[src/rtl/mac_lookup_ctrl_if.sv]
// rtl/mac_lookup_ctrl_if.sv - ingress, address_table and decision signals of mac_lookup_ctrl
interface mac_lookup_ctrl_if #(
  parameter int PORT_W = 2
) ();
  logic              in_valid_i;
  logic              in_ready_o;
  logic [7:0]        in_data_i;
  logic              in_last_i;
  logic [PORT_W-1:0] in_port_i;

  logic              learn_req_o;
  logic [47:0]       learn_address_o;
  logic [PORT_W-1:0] learn_port_o;

  logic              read_req_o;
  logic [47:0]       read_address_o;
  logic [PORT_W-1:0] read_port_i;
  logic              read_port_valid_i;

  logic              dec_valid_o;
  logic              dec_ready_i;
  logic [PORT_W-1:0] dec_port_o;
  logic              dec_flood_o;
  logic              dec_drop_o;

  // Header front-end side
  modport slave (
    input  in_valid_i, in_data_i, in_last_i, in_port_i,
    input  read_port_i, read_port_valid_i, dec_ready_i,
    output in_ready_o, learn_req_o, learn_address_o, learn_port_o,
    output read_req_o, read_address_o,
    output dec_valid_o, dec_port_o, dec_flood_o, dec_drop_o
  );

  // Ingress mux / address_table / queue manager side
  modport master (
    output in_valid_i, in_data_i, in_last_i, in_port_i,
    output read_port_i, read_port_valid_i, dec_ready_i,
    input  in_ready_o, learn_req_o, learn_address_o, learn_port_o,
    input  read_req_o, read_address_o,
    input  dec_valid_o, dec_port_o, dec_flood_o, dec_drop_o
  );
endinterface

[src/rtl/mac_lookup_ctrl.sv]
// rtl/mac_lookup_ctrl.sv - MAC header capture, learn/lookup requests and forwarding decision
module mac_lookup_ctrl #(
  parameter int NUM_PORTS = 4,
  parameter int CNT_W     = 16
) (
  input  logic             clk,
  input  logic             rst,
  mac_lookup_ctrl_if.slave bus,
  output logic [CNT_W-1:0] runt_cnt_o
);
  localparam int PORT_W = $clog2(NUM_PORTS);

  typedef enum logic [2:0] {
    S_HDR,
    S_LEARN,
    S_LOOKUP,
    S_WAIT_RSP,
    S_DECIDE,
    S_DRAIN
  } state_t;

  state_t            state_q, state_d;
  logic [3:0]        byte_cnt_q;
  logic [47:0]       dst_q, src_q;
  logic [PORT_W-1:0] in_port_q;
  logic              eof_seen_q;
  logic [PORT_W-1:0] dec_port_q;
  logic              dec_flood_q, dec_drop_q;
  logic [CNT_W-1:0]  runt_cnt_q;

  logic in_ready, learn_req, read_req, dec_valid;

  // State register
  always_ff @(posedge clk) begin
    if (rst) state_q <= S_HDR;
    else     state_q <= state_d;
  end

  // Next state and per-state strobes; the header state is always ready so
  // in_valid_i alone marks an accepted byte there.
  always_comb begin
    state_d   = state_q;
    in_ready  = 1'b0;
    learn_req = 1'b0;
    read_req  = 1'b0;
    dec_valid = 1'b0;
    case (state_q)
      S_HDR: begin
        in_ready = 1'b1;
        if (bus.in_valid_i && byte_cnt_q == 4'd11) state_d = S_LEARN;
      end
      S_LEARN: begin
        learn_req = !src_q[40];
        state_d   = S_LOOKUP;
      end
      S_LOOKUP: begin
        if (dst_q[40]) begin
          state_d = S_DECIDE;
        end else begin
          read_req = 1'b1;
          state_d  = S_WAIT_RSP;
        end
      end
      S_WAIT_RSP: state_d = S_DECIDE;
      S_DECIDE: begin
        dec_valid = 1'b1;
        if (bus.dec_ready_i) state_d = eof_seen_q ? S_HDR : S_DRAIN;
      end
      S_DRAIN: begin
        in_ready = 1'b1;
        if (bus.in_valid_i && bus.in_last_i) state_d = S_HDR;
      end
      default: state_d = S_HDR;
    endcase
  end

  // Header capture, runt counting and decision registers
  always_ff @(posedge clk) begin
    if (rst) begin
      byte_cnt_q  <= 4'd0;
      dst_q       <= 48'd0;
      src_q       <= 48'd0;
      in_port_q   <= '0;
      eof_seen_q  <= 1'b0;
      dec_port_q  <= '0;
      dec_flood_q <= 1'b0;
      dec_drop_q  <= 1'b0;
      runt_cnt_q  <= '0;
    end else begin
      case (state_q)
        S_HDR: begin
          if (bus.in_valid_i) begin
            if (byte_cnt_q == 4'd0) in_port_q <= bus.in_port_i;
            if (byte_cnt_q < 4'd6) dst_q <= {dst_q[39:0], bus.in_data_i};
            else                   src_q <= {src_q[39:0], bus.in_data_i};
            if (byte_cnt_q == 4'd11) begin
              byte_cnt_q <= 4'd0;
              eof_seen_q <= bus.in_last_i;
            end else if (bus.in_last_i) begin
              byte_cnt_q <= 4'd0;
              if (runt_cnt_q != {CNT_W{1'b1}}) runt_cnt_q <= runt_cnt_q + CNT_W'(1);
            end else begin
              byte_cnt_q <= byte_cnt_q + 4'd1;
            end
          end
        end
        S_LOOKUP: begin
          // Group destinations (including broadcast) flood without a lookup
          if (dst_q[40]) begin
            dec_port_q  <= '0;
            dec_flood_q <= 1'b1;
            dec_drop_q  <= 1'b0;
          end
        end
        S_WAIT_RSP: begin
          if (!bus.read_port_valid_i) begin
            dec_port_q  <= '0;
            dec_flood_q <= 1'b1;
            dec_drop_q  <= 1'b0;
          end else if (bus.read_port_i == in_port_q) begin
            dec_port_q  <= '0;
            dec_flood_q <= 1'b0;
            dec_drop_q  <= 1'b1;
          end else begin
            dec_port_q  <= bus.read_port_i;
            dec_flood_q <= 1'b0;
            dec_drop_q  <= 1'b0;
          end
        end
        default: ;
      endcase
    end
  end

  assign bus.in_ready_o      = in_ready;
  assign bus.learn_req_o     = learn_req;
  assign bus.learn_address_o = src_q;
  assign bus.learn_port_o    = in_port_q;
  assign bus.read_req_o      = read_req;
  assign bus.read_address_o  = dst_q;
  assign bus.dec_valid_o     = dec_valid;
  assign bus.dec_port_o      = dec_valid ? dec_port_q : '0;
  assign bus.dec_flood_o     = dec_valid & dec_flood_q;
  assign bus.dec_drop_o      = dec_valid & dec_drop_q;
  assign runt_cnt_o          = runt_cnt_q;
endmodule

[src/flat_wrapper.sv]
// flat-port wrapper written by rule: the top's interface ports become plain ports
module mac_lookup_ctrl_flat 
#(
  parameter int NUM_PORTS = 4,
  parameter int CNT_W     = 16
)
  (clk, rst, runt_cnt_o, bus_in_valid_i, bus_in_data_i, bus_in_last_i, bus_in_port_i, bus_read_port_i, bus_read_port_valid_i, bus_dec_ready_i, bus_in_ready_o, bus_learn_req_o, bus_learn_address_o, bus_learn_port_o, bus_read_req_o, bus_read_address_o, bus_dec_valid_o, bus_dec_port_o, bus_dec_flood_o, bus_dec_drop_o);
  mac_lookup_ctrl_if bus_i ();
  input  logic clk;
  input  logic rst;
  output logic [CNT_W-1:0] runt_cnt_o;
  input wire logic [$bits(bus_i.in_valid_i)-1:0] bus_in_valid_i;
  input wire logic [$bits(bus_i.in_data_i)-1:0] bus_in_data_i;
  input wire logic [$bits(bus_i.in_last_i)-1:0] bus_in_last_i;
  input wire logic [$bits(bus_i.in_port_i)-1:0] bus_in_port_i;
  input wire logic [$bits(bus_i.read_port_i)-1:0] bus_read_port_i;
  input wire logic [$bits(bus_i.read_port_valid_i)-1:0] bus_read_port_valid_i;
  input wire logic [$bits(bus_i.dec_ready_i)-1:0] bus_dec_ready_i;
  output wire logic [$bits(bus_i.in_ready_o)-1:0] bus_in_ready_o;
  output wire logic [$bits(bus_i.learn_req_o)-1:0] bus_learn_req_o;
  output wire logic [$bits(bus_i.learn_address_o)-1:0] bus_learn_address_o;
  output wire logic [$bits(bus_i.learn_port_o)-1:0] bus_learn_port_o;
  output wire logic [$bits(bus_i.read_req_o)-1:0] bus_read_req_o;
  output wire logic [$bits(bus_i.read_address_o)-1:0] bus_read_address_o;
  output wire logic [$bits(bus_i.dec_valid_o)-1:0] bus_dec_valid_o;
  output wire logic [$bits(bus_i.dec_port_o)-1:0] bus_dec_port_o;
  output wire logic [$bits(bus_i.dec_flood_o)-1:0] bus_dec_flood_o;
  output wire logic [$bits(bus_i.dec_drop_o)-1:0] bus_dec_drop_o;
  assign bus_i.in_valid_i = bus_in_valid_i;
  assign bus_i.in_data_i = bus_in_data_i;
  assign bus_i.in_last_i = bus_in_last_i;
  assign bus_i.in_port_i = bus_in_port_i;
  assign bus_i.read_port_i = bus_read_port_i;
  assign bus_i.read_port_valid_i = bus_read_port_valid_i;
  assign bus_i.dec_ready_i = bus_dec_ready_i;
  assign bus_in_ready_o = bus_i.in_ready_o;
  assign bus_learn_req_o = bus_i.learn_req_o;
  assign bus_learn_address_o = bus_i.learn_address_o;
  assign bus_learn_port_o = bus_i.learn_port_o;
  assign bus_read_req_o = bus_i.read_req_o;
  assign bus_read_address_o = bus_i.read_address_o;
  assign bus_dec_valid_o = bus_i.dec_valid_o;
  assign bus_dec_port_o = bus_i.dec_port_o;
  assign bus_dec_flood_o = bus_i.dec_flood_o;
  assign bus_dec_drop_o = bus_i.dec_drop_o;
  mac_lookup_ctrl #(.NUM_PORTS(NUM_PORTS), .CNT_W(CNT_W)) u_core (.clk(clk), .rst(rst), .bus(bus_i), .runt_cnt_o(runt_cnt_o));
endmodule
[config.mk]
export PLATFORM = ihp-sg13g2
export DESIGN_NAME = mac_lookup_ctrl_flat
export DESIGN_NICKNAME = d
export VERILOG_FILES = /design/src/rtl/mac_lookup_ctrl_if.sv /design/src/rtl/mac_lookup_ctrl.sv /design/src/flat_wrapper.sv
export SDC_FILE = /design/constraint.sdc
export NUM_CORES = 1
export LEC_CHECK = 0
export BUFFER_PORTS_ARGS = -buffer_cell sg13g2_buf_4
export CAP_MARGIN = 10
export CORE_UTILIZATION = 59
export DETAILED_ROUTE_END_ITERATION = 6
export PLACE_DENSITY = 0.95
export SETUP_SLACK_MARGIN = 0.05
export SYNTH_ARGS = -nofsm -noshare
export SYNTH_HDL_FRONTEND = slang
export SYNTH_SLANG_ARGS = --single-unit
[constraint.sdc]
create_clock -name clk -period 2.6 [get_ports clk]
set_input_delay 0.26 -clock clk [delete_from_list [all_inputs] [get_ports clk]]
set_output_delay 0.26 -clock clk [all_outputs]
set_load 0.005 [all_outputs]
==> summary.md, run 1 <==
| Metric | Value |
|---|---|
| Outcome | finished, violations left |
| Violated checks | max-fanout violations |
| Area of the multi-input gates | 3799 um2 |
| Data arrival at the endpoint of the critical path | 1360 ps |
| Reg-to-reg setup timing slack | 990 ps |
| Post-route DRC violation count | 0 |
| Classification of the worst setup path | register to output pin |
| Setup TNS | 0 ps |
| Antenna cells | 0 |
| Level count of the clock H-tree | 5 |
| Horiz. Die Dim | 168.6 um |
| FF-to-FF End | u_core.bus.learn_address_o[0] |
| Worst clock skew | 10.13 ps |
| Number of register bits inferred by synthesis | 126 |
| Routed length on Metal4 | 811 um |
| Post-DR vias/cell | 5.516 |
| Worst hold path class | input port to register |
| Category of the worst setup path capture point | output pin |
| Metal3 wire len | 9.006 mm |
| Leakage power | 286.3 nW |
| Y dimension of the die | 168.6 um |
| Most frequent standard cell in the layout excluding fill and tap cells | sg13g2_nand2_1 |
| IO Pins | 140 |
| Worst Setup Start Kind | register |
| Number of setup buffers added after CTS | 0 |
| Cell variety after synth | 34 |
| Worst supply voltage drop on vdd | 5.070 mV |
| Number of optimization iterations in the first detailed-route pass | 4 |
| Largest net degree at the start of global routing | 17 |
| Hold Crit Endpoint | u_core.bus.read_address_o[4] |
| Power spent charging and discharging nets | 0.7053 mW |
| Clock latency on the worst-skew pair | 420 ps |
| Total wire length | 22.61 mm |
| Port Buf Inserts | 139 |
| Global-route congestion overflow total | 0 |
| CP bufs+invs | 2 |
| Part of the total power dissipated in sequential elements | 61.4% |
| CP max-delay cell | sg13g2_nor2_1 |
| Period utilization | 62.30% |
| Delay of the slowest critical-path stage | 220 ps |
| Achievable clock frequency | 617.4 MHz |
| Most common flop cell mapped by yosys | sg13g2_dfrbpq_1 |
| Yosys warning count | 1 |
| Largest fanout on the critical path | 8 |
| Drt wl/cell | 23.95 um |
| TritonCTS clock tree | done |
| Initial core utilization | 61.58% |
| HPWL after DPL | 17.14 mm |
| Hold slack | 22.32 ps |
| Maximum count of clock buffers along a single path | 3 |
| Placement row count | 34 |
| Mean instance size in the synthesized netlist | 17.08 um2 |
| Number of cells produced by synthesis | 616 |
| Core outline area | 17,090 um2 |
| Top cell family by delay on the critical path | simple AND/OR/NAND/NOR gates |
| Post-detailed-route count of antenna-violating nets | 0 |
| Well Taps | 0 |
| Switching share of power | 16.16% |
| Setup-failing EPs final | 0 |
| Max-capacitance violation count | 0 |
| Clock-pin slew on the worst setup and hold paths | 40 ps |
| Number of pins exceeding their max-slew limit in the final report | 0 |
| Commonest non-fill, non-tap cells in the layout | sg13g2_nand2_1 (200), sg13g2_buf_4 (172), sg13g2_dfrbpq_1 (126), sg13g2_tiehi (126), sg13g2_a21oi_1 (107) |
| Proportion of layout cells with a drive suffix above 1 | 20.66% |
| Initial antenna violation count | 0 |
| Total of fill cells in the finished design | 611 |
| GRT busiest layer | Metal2 |
| Netlist area before placement | 10,520 um2 |
| Actual transition at the worst max-transition pin | 322.8 ps |
| Layout area overhead | 36.03% |
| Final RePlAce weighted congestion | 0.5456 |
| Internal power summed over all cells | 3.658 mW |
| Grt Metal2 use | 29.87% |
| Worst-case reg-to-reg path depth | 8 |
| Number of failing hold endpoints at the final stage | 0 |
| Hold Startpoint | bus_in_data_i[4] |
| Area of the die | 28,410 um2 |
| Number of buffers created by CTS | 49 |
| Required time of the worst setup path | 2340 ps |
| Relative slew margins | 87.13% |
| Logic gate share of total power | 5.0% |
| Global-route wire length before repair | 35.71 mm |
| Metal3 demand-to-capacity share in global routing | 14.99% |
| Number of global-route vias before repair | 5,234 |
| Clock period minus worst slack | 1620 ps |
| Instance count along the most critical hold path | 3 |
| Post-layout net count | 962 |
| Aggregate global-route resource usage | 10.85% |
| Wire length the detailed router placed on Metal2 | 12.79 mm |
| Cell-by-cell listing of the critical path | buf_1 -> nand2b_1 -> nor2_1 -> and2_1 -> buf_4 |
| Sequential standard cell area | 6173 um2 |
| Pwr dens | 304.8 nW/um2 |
| Number of max-fanout violations in the final report | 1 |
| Clock network fraction of total power | 33.6% |
| Total Power Consumption | 4.364 mW |
| Number of sinks on the clock net | 126 |
| Clk Tree Root Cell | sg13g2_buf_4 |
| Sequential share of the synthesized area | 58.66% |
| Initial DRC count | 346 |
| Unrepaired setup endpoints after global routing | false |
| Fraction of Metal4 tracks used by global routing | 0.3694% |
| RR Startpoint | u_core.state_q[0] |
| Number of vias in the routed layout | 5,207 |
-- worst max-delay path by stage --
stage                    startpoint                             to  slack (ps)  depth (start not counted)
3_3_place_gp   u_core.byte_cnt_q[2]  u_core.bus.read_address_o[23]        1110                          7
2_1_floorplan     u_core.state_q[1]          u_core.runt_cnt_o[14]        1420                          7
5_1_grt           u_core.state_q[0]  u_core.bus.learn_address_o[0]         850                          8
3_5_place_dp      u_core.state_q[0]  u_core.bus.learn_address_o[0]        1030                          8
4_1_cts           u_core.state_q[2]              bus_dec_port_o[0]         990                          5
6_report          u_core.state_q[2]              bus_dec_port_o[0]         980                          5
-- layout make-up --
class / count / share of cell area (%)
sequential: 126 / 43.12
multi-input combinational: 435 / 26.54
timing repair buffer: 198 / 17.59
tie: 126 / 6.388
clock buffer: 49 / 5.982
inverter: 8 / 0.3042
clock inverter: 2 / 0.07605
-- repair_timing --
item | 4_1_cts | 5_1_grt
endpoints found under the hold margin | 2 | 9
resized for setup | 0 | 0
setup endpoints to repair | 0 | 0
hold buffers | 1 | 7
-- through the flow --
| step | instances | instance area [um2] | setup slack (ps) | utilization (%) |
|---|---|---|---|---|
| after CTS | 937 | 14200 | 988.3 | 83.11 |
| after floorplan | 741 | 11430 | 1416 | - |
| after detailed placement | 885 | 13320 | 1026 | 77.94 |
| final | 944 | 14320 | 980.3 | 83.78 |
| after global placement | 885 | 13320 | 1112 | 77.94 |
| after global routing | 944 | 14320 | 846.2 | 83.78 |
-- tightest hold or removal path: cells and delay by family --
kind,cells,cell delay [ps]
AOI/OAI and AO/OA,1,50
buffers and inverters,1,70
and+or+nand+nor,1,30
-- power by group through the flow --
| stage | combinational [mW] | sequential (mW) | clock (mW) |
|---|---|---|---|
| floorplan | 0.138 | 2.70 | 0 |
| global placement | 0.195 | 2.70 | 0 |
| detailed placement | 0.203 | 2.70 | 0 |
| CTS | 0.206 | 2.68 | 1.48 |
| global route | 0.243 | 2.68 | 1.59 |
| finish | 0.220 | 2.68 | 1.47 |
-- logic make-up after synthesis --
| family | count (synthesis) | share of synthesized area, % |
|---|---|---|
| mux | 6 | 1.035 |
| simple gates | 298 | 22.93 |
| flops | 126 | 58.66 |
| xor+xnor | 13 | 1.793 |
| compound gates | 118 | 10.34 |
| other cells | 1 | 0.06897 |
| buf+inv | 54 | 5.173 |
-- state kept, by name (all words and copies together) (netlist names) --
| register | cells |
|---|---|
| u_core.state_q | 3 |
| u_core.runt_cnt_o | 16 |
| u_core.dec_port_q | 2 |
| u_core.dec_flood_q | 1 |
| u_core.byte_cnt_q | 4 |
| u_core.bus.learn_address_o | 48 |
| u_core.eof_seen_q | 1 |
| u_core.dec_drop_q | 1 |
| u_core.bus.learn_port_o | 2 |
| u_core.bus.read_address_o | 48 |
-- per-layer routing --
layer   up-vias  share of wire, %
Metal1     2676                 -
Metal2     2372                57
Metal3      157                40
Metal4        2               3.6
Metal5        -             0.035
-- cells in the mapped netlist, types with 3 or more instances --
| library cell | n | area share [%] |
|---|---|---|
| sg13g2_nor3_1 | 10 | 0.86 |
| sg13g2_and2_1 | 9 | 0.78 |
| sg13g2_buf_4 | 10 | 1.4 |
| sg13g2_nand3_1 | 5 | 0.43 |
| sg13g2_nor4_2 | 3 | 0.62 |
| sg13g2_or3_1 | 3 | 0.36 |
| sg13g2_nor2_1 | 29 | 2.0 |
| sg13g2_inv_1 | 8 | 0.41 |
| sg13g2_buf_8 | 5 | 1.1 |
| sg13g2_o21ai_1 | 4 | 0.34 |
| sg13g2_a21oi_1 | 107 | 9.2 |
| sg13g2_nand2_1 | 200 | 14 |
| sg13g2_nand2b_1 | 3 | 0.26 |
| sg13g2_mux2_1 | 6 | 1.0 |
| sg13g2_a22oi_1 | 5 | 0.52 |
| sg13g2_buf_2 | 7 | 0.60 |
| sg13g2_buf_1 | 24 | 1.7 |
| sg13g2_and4_1 | 3 | 0.41 |
| sg13g2_nand4_1 | 9 | 0.93 |
| sg13g2_xnor2_1 | 6 | 0.83 |
| sg13g2_and3_1 | 3 | 0.36 |
| sg13g2_nor4_1 | 7 | 0.72 |
| sg13g2_nor2b_1 | 8 | 0.69 |
| sg13g2_dfrbpq_1 | 126 | 59 |
| sg13g2_xor2_1 | 7 | 0.97 |
Power figures use the tool's default switching activity.
==> inputs of run 2 (changes only) <==
--- a/config.mk
+++ b/config.mk
@@ -7,9 +7,9 @@
 export LEC_CHECK = 0
 export BUFFER_PORTS_ARGS = -buffer_cell sg13g2_buf_4
 export CAP_MARGIN = 10
-export CORE_UTILIZATION = 59
+export CORE_UTILIZATION = 54
 export DETAILED_ROUTE_END_ITERATION = 6
-export PLACE_DENSITY = 0.95
+export PLACE_DENSITY = 0.89
 export SETUP_SLACK_MARGIN = 0.05
 export SYNTH_ARGS = -nofsm -noshare
 export SYNTH_HDL_FRONTEND = slang
==> constraint.sdc (replaced) <==
create_clock -name clk -period 1.5 [get_ports clk]
set_input_delay 0.15 -clock clk [delete_from_list [all_inputs] [get_ports clk]]
set_output_delay 0.15 -clock clk [all_outputs]
set_load 0.005 [all_outputs]
==> run 2 against run 1 <==
Net effect: hold slack better by 19 ps; sequential power is 74% higher; power is 120% higher; final cell count is 1.3% higher; count of clock-buffer cells in the layout is the same; largest cell class unchanged; flip-flop and latch count stayed put; first-iteration DRC count fell by 4.0%; register-to-register slack lost 870 ps; non-clock buffer count is 12 higher; the flow still finishes with violations (max-fanout violations); clock power increased to 3.0 times the previous value; cell area up 5.6%.
==> summary.md, run 2 (synthesis results as in run 1) <==
| Metric | Value |
|---|---|
| TritonCTS clock tree | done |
| Number of sinks on the clock net | 126 (unchanged) |
| Worst supply voltage drop on vdd | 16.06 mV (+220%) |
| Clock period minus worst slack | 1378 ps |
| Maximum count of clock buffers along a single path | 3 (unchanged) |
| Number of vias in the routed layout | 5,336 (+2.5%) |
| Initial antenna violation count | 0 (unchanged) |
| Clock-pin slew on the worst setup and hold paths | 20 ps (-20 ps) |
| Category of the worst setup path capture point | register |
| Largest fanout on the critical path | 7 (-1) |
| Most frequent standard cell in the layout excluding fill and tap cells | sg13g2_nand2_1 |
| Setup-failing EPs final | 0 (unchanged) |
| Clk Tree Root Cell | sg13g2_buf_8 |
| Initial DRC count | 332 (-4.0%) |
| Total wire length | 23.88 mm (+5.6%) |
| Proportion of layout cells with a drive suffix above 1 | 21.76% (+1.1 points) |
| Y dimension of the die | 174.6 um (+3.6%) |
| Actual transition at the worst max-transition pin | 315.0 ps (-7.734 ps) |
| Leakage power | 378.8 nW (+32%) |
| Largest net degree at the start of global routing | 17 (unchanged) |
| Setup TNS | 0 ps (unchanged) |
| Unrepaired setup endpoints after global routing | false |
| Number of failing hold endpoints at the final stage | 0 (unchanged) |
| Number of buffers created by CTS | 49 (unchanged) |
| Number of max-fanout violations in the final report | 1 (unchanged) |
| Initial core utilization | 55.56% (-6.0 points) |
| Core outline area | 18,940 um2 (+11%) |
| Pwr dens | 624.6 nW/um2 (+100%) |
| Area of the die | 30,490 um2 (+7.3%) |
| Data arrival at the endpoint of the critical path | 1610 ps (+250 ps) |
| Total of fill cells in the finished design | 687 (+12%) |
| Outcome | finished, violations left |
| Antenna cells | 0 (unchanged) |
| Aggregate global-route resource usage | 10.55% (-0.31 points) |
| Number of global-route vias before repair | 5,396 (+3.1%) |
| Period utilization | 91.90% |
| Port Buf Inserts | 139 (unchanged) |
| Layout area overhead | 43.71% |
| Global-route wire length before repair | 36.94 mm (+3.4%) |
| Level count of the clock H-tree | 5 (unchanged) |
| Relative slew margins | 87.44% (+0.31 points) |
| HPWL after DPL | 17.24 mm (+0.58%) |
| Post-detailed-route count of antenna-violating nets | 0 (unchanged) |
| Hold slack | 41.71 ps (+19.39 ps) |
| Horiz. Die Dim | 174.6 um (+3.6%) |
| Commonest non-fill, non-tap cells in the layout | sg13g2_nand2_1 (200), sg13g2_buf_4 (139), sg13g2_dfrbpq_1 (126), sg13g2_tiehi (126), sg13g2_a21oi_1 (107) |
| Achievable clock frequency | 725.5 MHz |
| Core Util, Final | 79.84% (-3.9 points) |
| Global-route congestion overflow total | 0 (unchanged) |
| Max-capacitance violation count | 0 (unchanged) |
| Worst Setup Start Kind | register |
| Number of pins exceeding their max-slew limit in the final report | 0 (unchanged) |
| Final RePlAce weighted congestion | 0.5367 (-1.6%) |
| IO Pins | 140 (unchanged) |
| Placement row count | 36 (+5.9%) |
| Clock latency on the worst-skew pair | 360 ps (-60 ps) |
| Well Taps | 0 (unchanged) |
| Number of optimization iterations in the first detailed-route pass | 5 (+1) |
| Post-DR vias/cell | 5.582 (+1.2%) |
| Drt wl/cell | 24.97 um (+4.3%) |
| Worst hold path class | input port to register |
| Post-layout net count | 974 (+1.2%) |
| Violated checks | max-fanout violations |
| Classification of the worst setup path | register to register |
| Worst clock skew | 5.670 ps (-4.459 ps) |
| Required time of the worst setup path | 1730 ps (-610 ps) |
| Post-route DRC violation count | 0 (unchanged) |
run 2: path summary, 6_finish.rpt:
check	startpoint	to	slack (ps)	depth (start not counted)
setup / recovery	u_core.runt_cnt_o[0]	u_core.runt_cnt_o[1]	120	6
setup reg to reg	u_core.runt_cnt_o[0]	u_core.runt_cnt_o[1]	120	6
hold / removal	bus_in_last_i	u_core.byte_cnt_q[0]	40	3
hold reg to reg	u_core.bus.read_address_o[46]	u_core.bus.read_address_o[46]	300	2
run 2: through the flow:
stage | area [um2] | setup WS, ps | std cells | power (mW)
floorplan | 11430 | 316.0 | 741 | 4.914
global placement | 13410 | 209.9 | 891 | 5.038
detailed placement | 13410 | 173.4 | 891 | 5.053
CTS | 15070 | 90.52 | 951 | 9.460
global route | 15120 | 42.04 | 956 | 9.698
finish | 15120 | 121.5 | 956 | 9.446
run 2: worst max-delay path: stages, from the launching register on:
cell	delay (ps)
sg13g2_dfrbpq_1	260
sg13g2_nand4_1	320
sg13g2_nor4_2	250
sg13g2_buf_1	160
sg13g2_nor4_1	60
sg13g2_xnor2_1	110
sg13g2_nor2_1	80
run 2: timing repair:
| item | in CTS | in global routing |
|---|---|---|
| resized for setup | 0 | 1 |
| setup buffers | 0 | 4 |
| hold endpoints to repair | 17 | 1 |
| hold buffers | 9 | 1 |
| setup endpoints to repair | 0 | 13 |
run 2: power breakdown:
part | internal, mW | switching [mW]
logic | 0.162 | 0.238
clock network | 3.16 | 1.23
registers | 4.62 | 0.0346
run 2: area by class of cell:
class / count / area [um2] / share of cell area [%]
flip-flops and latches: 126 / 6173 / 40.82
multi-input cells: 435 / 3803 / 25.15
clock inverters: 2 / 10.89 / 0.07199
clock buffers: 49 / 1504 / 9.946
inverters: 8 / 43.55 / 0.2879
repair buffers: 210 / 2674 / 17.68
tie cells: 126 / 914.5 / 6.047
run 2: per-layer routing:
| metal | part of all wire [%] | wire, um | track usage [%] |
|---|---|---|---|
| Metal2 | 57 | 13500 | 29.49 |
| Metal3 | 39 | 9303 | 14.35 |
| Metal4 | 4.4 | 1049 | 0.1928 |
| Metal5 | 0.092 | 22 | 0 |
==> inputs of run 3 (changes only) <==
--- a/config.mk
+++ b/config.mk
@@ -5,6 +5,7 @@
 export SDC_FILE = /design/constraint.sdc
 export NUM_CORES = 1
 export LEC_CHECK = 0
+export ABC_AREA = 1
 export BUFFER_PORTS_ARGS = -buffer_cell sg13g2_buf_4
 export CAP_MARGIN = 10
 export CORE_UTILIZATION = 54
==> run 3 against run 2 <==
Net effect: sequential share of layout area down 1.1 points; non-clock buffer count up 34; fmax down 4.7%; final cell count up 7.3%; setup slack worse by 68 ps; critical path depth up 4; clock power about the same; the run still ends with max-fanout violations unresolved; sequential power up 15%; cell area up 2.8%; die area down 0.65%.
==> summary.md, run 3 <==
| Metric | Value |
|---|---|
| Outcome | finished, violations left |
| Violated checks | max-fanout violations |
| Dominant cell type by area after synthesis | sg13g2_dfrbpq_1 |
| Number of sinks on the clock net | 126 (unchanged) |
| Period utilization | 96.45% (+4.6 points) |
| Post-layout net count | 1,044 (+7.2%) |
| Hold Crit Endpoint | u_core.bus.read_address_o[2] |
| Commonest non-fill, non-tap cells in the layout | sg13g2_buf_4 (141), sg13g2_inv_1 (135), sg13g2_tiehi (126), sg13g2_dfrbpq_1 (123), sg13g2_a21oi_1 (122) |
| Largest fanout on the critical path | 6 (-1) |
| Horiz. Die Dim | 174.0 um (-0.33%) |
| Worst hold path class | input port to register |
| Antenna cells | 0 (unchanged) |
| Setup-failing EPs final | 0 (unchanged) |
| Layout area overhead | 48.90% |
| Relative slew margins | 90.11% (+2.7 points) |
| Actual transition at the worst max-transition pin | 247.9 ps (-67.14 ps) |
| Instance count along the most critical hold path | 3 (unchanged) |
| Number of pins exceeding their max-slew limit in the final report | 0 (unchanged) |
| FF-to-FF End | u_core.runt_cnt_o[3] |
| Port Buf Inserts | 139 (unchanged) |
| Well Taps | 0 (unchanged) |
| Unrepaired setup endpoints after global routing | true |
| Netlist area before placement | 10,440 um2 (-0.81%) |
| Number of failing hold endpoints at the final stage | 0 (unchanged) |
| Clock latency on the worst-skew pair | 360 ps (about the same) |
| Pwr dens | 724.4 nW/um2 (+16%) |
| Area of the die | 30,290 um2 (-0.65%) |
| Cells taking the most area after synthesis | sg13g2_dfrbpq_1 (59%), sg13g2_a21oi_1 (11%), sg13g2_o21ai_1 (9.0%) |
| Post-DR vias/cell | 5.338 (-4.4%) |
| Initial antenna violation count | 0 (unchanged) |
| Y dimension of the die | 174.0 um (-0.33%) |
| Clock period minus worst slack | 1447 ps (+68.29 ps) |
| Yosys top cell area share | 59.13% (+0.48 points) |
| Initial core utilization | 55.30% (-0.26 points) |
| Largest net degree at the start of global routing | 17 (unchanged) |
| Total of fill cells in the finished design | 640 (-6.8%) |
| Global-route wire length before repair | 35.89 mm (-2.8%) |
| Post-route DRC violation count | 0 (unchanged) |
| Sequential share of the synthesized area | 59.13% (+0.48 points) |
| Leakage power | 361.5 nW (-4.6%) |
| Proportion of layout cells with a drive suffix above 1 | 23.59% (+1.8 points) |
| Number of buffers created by CTS | 49 (unchanged) |
| Non-filler instance count after layout | 1,026 (+7.3%) |
| Data arrival at the endpoint of the critical path | 1680 ps (+70 ps) |
| Number of optimization iterations in the first detailed-route pass | 5 (unchanged) |
| Mean instance size in the synthesized netlist | 16.16 um2 (-5.4%) |
| Max-capacitance violation count | 0 (unchanged) |
| TritonCTS clock tree | done |
| Global-route congestion overflow total | 0 (unchanged) |
| Aggregate global-route resource usage | 10.20% (-0.34 points) |
| Initial DRC count | 327 (-1.5%) |
| HPWL after DPL | 16.30 mm (-5.5%) |
| Metal3 wire len | 9.177 mm (-1.4%) |
| Category of the worst setup path capture point | register |
| Clock-pin slew on the worst setup and hold paths | 30 ps (about the same) |
| Worst clock skew | 6.998 ps (+1.328 ps) |
| Worst Setup Start Kind | register |
| Clk Tree Root Cell | sg13g2_buf_8 |
| Required time of the worst setup path | 1730 ps (about the same) |
| Number of global-route vias before repair | 5,335 (-1.1%) |
| Achievable clock frequency | 691.2 MHz (-4.7%) |
| Sequential standard cell area | 6178 um2 (about the same) |
| Core outline area | 18,880 um2 (-0.34%) |
| Final RePlAce weighted congestion | 0.5674 (+5.7%) |
| Classification of the worst setup path | register to register |
| Wire length the detailed router placed on Metal2 | 13.52 mm (+0.13%) |
| Cell variety after synth | 27 (-21%) |
| Number of vias in the routed layout | 5,477 (+2.6%) |
| Total wire length | 23.84 mm (-0.16%) |
| Drt wl/cell | 23.23 um (-7.0%) |
| Reg-to-reg setup timing slack | 50 ps (-70 ps) |
| Area of the multi-input gates | 3235 um2 (-15%) |
| Level count of the clock H-tree | 5 (unchanged) |
| Number of max-fanout violations in the final report | 1 (unchanged) |
| Number of register bits inferred by synthesis | 126 (unchanged) |
| Smallest setup slack after layout | 53.26 ps (-68.29 ps) |
| Most frequent standard cell in the layout excluding fill and tap cells | sg13g2_buf_4 |
| Cells after DPL | 942 (+5.7%) |
| Most common flop cell mapped by yosys | sg13g2_dfrbpq_1 |
| Post-detailed-route count of antenna-violating nets | 0 (unchanged) |
| Post-placement setup slack | 45.02 ps (-128.4 ps) |
| Cell with the most instances after synthesis | sg13g2_inv_1 |
| Placement row count | 36 (unchanged) |
| Maximum count of clock buffers along a single path | 3 (unchanged) |
| Yosys warning count | 1 (unchanged) |
| Hold Startpoint | bus_in_data_i[2] |
| Routed length on Metal4 | 1.118 mm (+6.6%) |
| Worst-case reg-to-reg path depth | 10 (+4) |
| Worst supply voltage drop on vdd | 15.19 mV (-5.4%) |
| RR Startpoint | u_core.runt_cnt_o[1] |
| IO Pins | 140 (unchanged) |
| Cell types with the highest counts after synthesis | sg13g2_inv_1 (134), sg13g2_dfrbpq_1 (126), sg13g2_a21oi_1 (124) |
| Number of cells produced by synthesis | 646 (+4.9%) |
run 3: worst max-delay path, cell delays in order, from the launching register on:
cell	delay [ps]
sg13g2_dfrbpq_2	210
sg13g2_nand3_1	130
sg13g2_nor3_2	140
sg13g2_nand4_1	140
sg13g2_nor3_2	120
sg13g2_nand4_1	160
sg13g2_buf_2	150
sg13g2_buf_8	90
sg13g2_nand3_1	50
sg13g2_nand2_1	50
sg13g2_nor2_1	80
run 3: worst max-delay path by stage:
stage	startpoint	endpoint	slack, ps	cells past startpoint
4_1_cts	u_core.runt_cnt_o[0]	u_core.runt_cnt_o[3]	50	10
6_report	u_core.runt_cnt_o[1]	u_core.runt_cnt_o[3]	50	10
3_5_place_dp	u_core.runt_cnt_o[1]	u_core.runt_cnt_o[3]	50	10
5_1_grt	u_core.runt_cnt_o[1]	u_core.runt_cnt_o[12]	-60	10
3_3_place_gp	u_core.runt_cnt_o[1]	u_core.runt_cnt_o[3]	110	10
2_1_floorplan	u_core.runt_cnt_o[1]	u_core.runt_cnt_o[11]	250	10
run 3: power by group:
| part | internal, mW | switching, mW |
|---|---|---|
| registers | 5.13 | 0.234 |
| clock network | 3.16 | 1.25 |
| logic | 0.712 | 0.780 |
run 3: layout make-up:
type	count	share of cell area [%]
inverter	135	4.751
timing repair buffer	244	19.05
clock inverter	2	0.07004
multi-input combinational	344	20.81
clock buffer	49	9.678
sequential	126	39.75
tie	126	5.884
run 3: logic make-up (layout without fill, tap and decap cells):
kind of cell,after synthesis,after routing,synth area share (%)
flip-flops,126,126,59.13
other,1,126,0.06953
AO/OA/AOI/OAI,228,228,19.87
AND/OR/NAND/NOR,112,112,9.786
buffers and inverters,175,430,10.59
XOR/XNOR,4,4,0.5562
run 3: what timing repair did:
item / CTS / global route
gates resized for setup: 1 / 29
pin swaps: 1 / 17
setup buffers: 1 / 20
hold buffers: 13 / 0
hold endpoints to repair: 17 / 0
setup endpoints to repair: 6 / 77
run 3: routing by layer:
metal | up-vias | global-route usage, % | share of wire [%]
Metal5 | - | 0 | 0.096
Metal3 | 181 | 13.84 | 38
Metal4 | 2 | 0 | 4.7
Metal1 | 2829 | - | -
Metal2 | 2465 | 28.82 | 57
run 3: stage by stage:
stage / cell area (um2) / power (mW) / utilization, % / setup TNS (ps) / hold WS [ps]
after global routing: 15540 / 11.66 / 82.33 / -388.2 / 22.91
after CTS: 15280 / 11.24 / 80.92 / 0 / 14.89
after floorplan: 11350 / 6.001 / - / 0 / 249.5
after global placement: 13520 / 6.734 / 71.65 / 0 / 278.2
final: 15540 / 11.26 / 82.33 / 0 / 23.74
after detailed placement: 13540 / 6.792 / 71.72 / 0 / 283.4
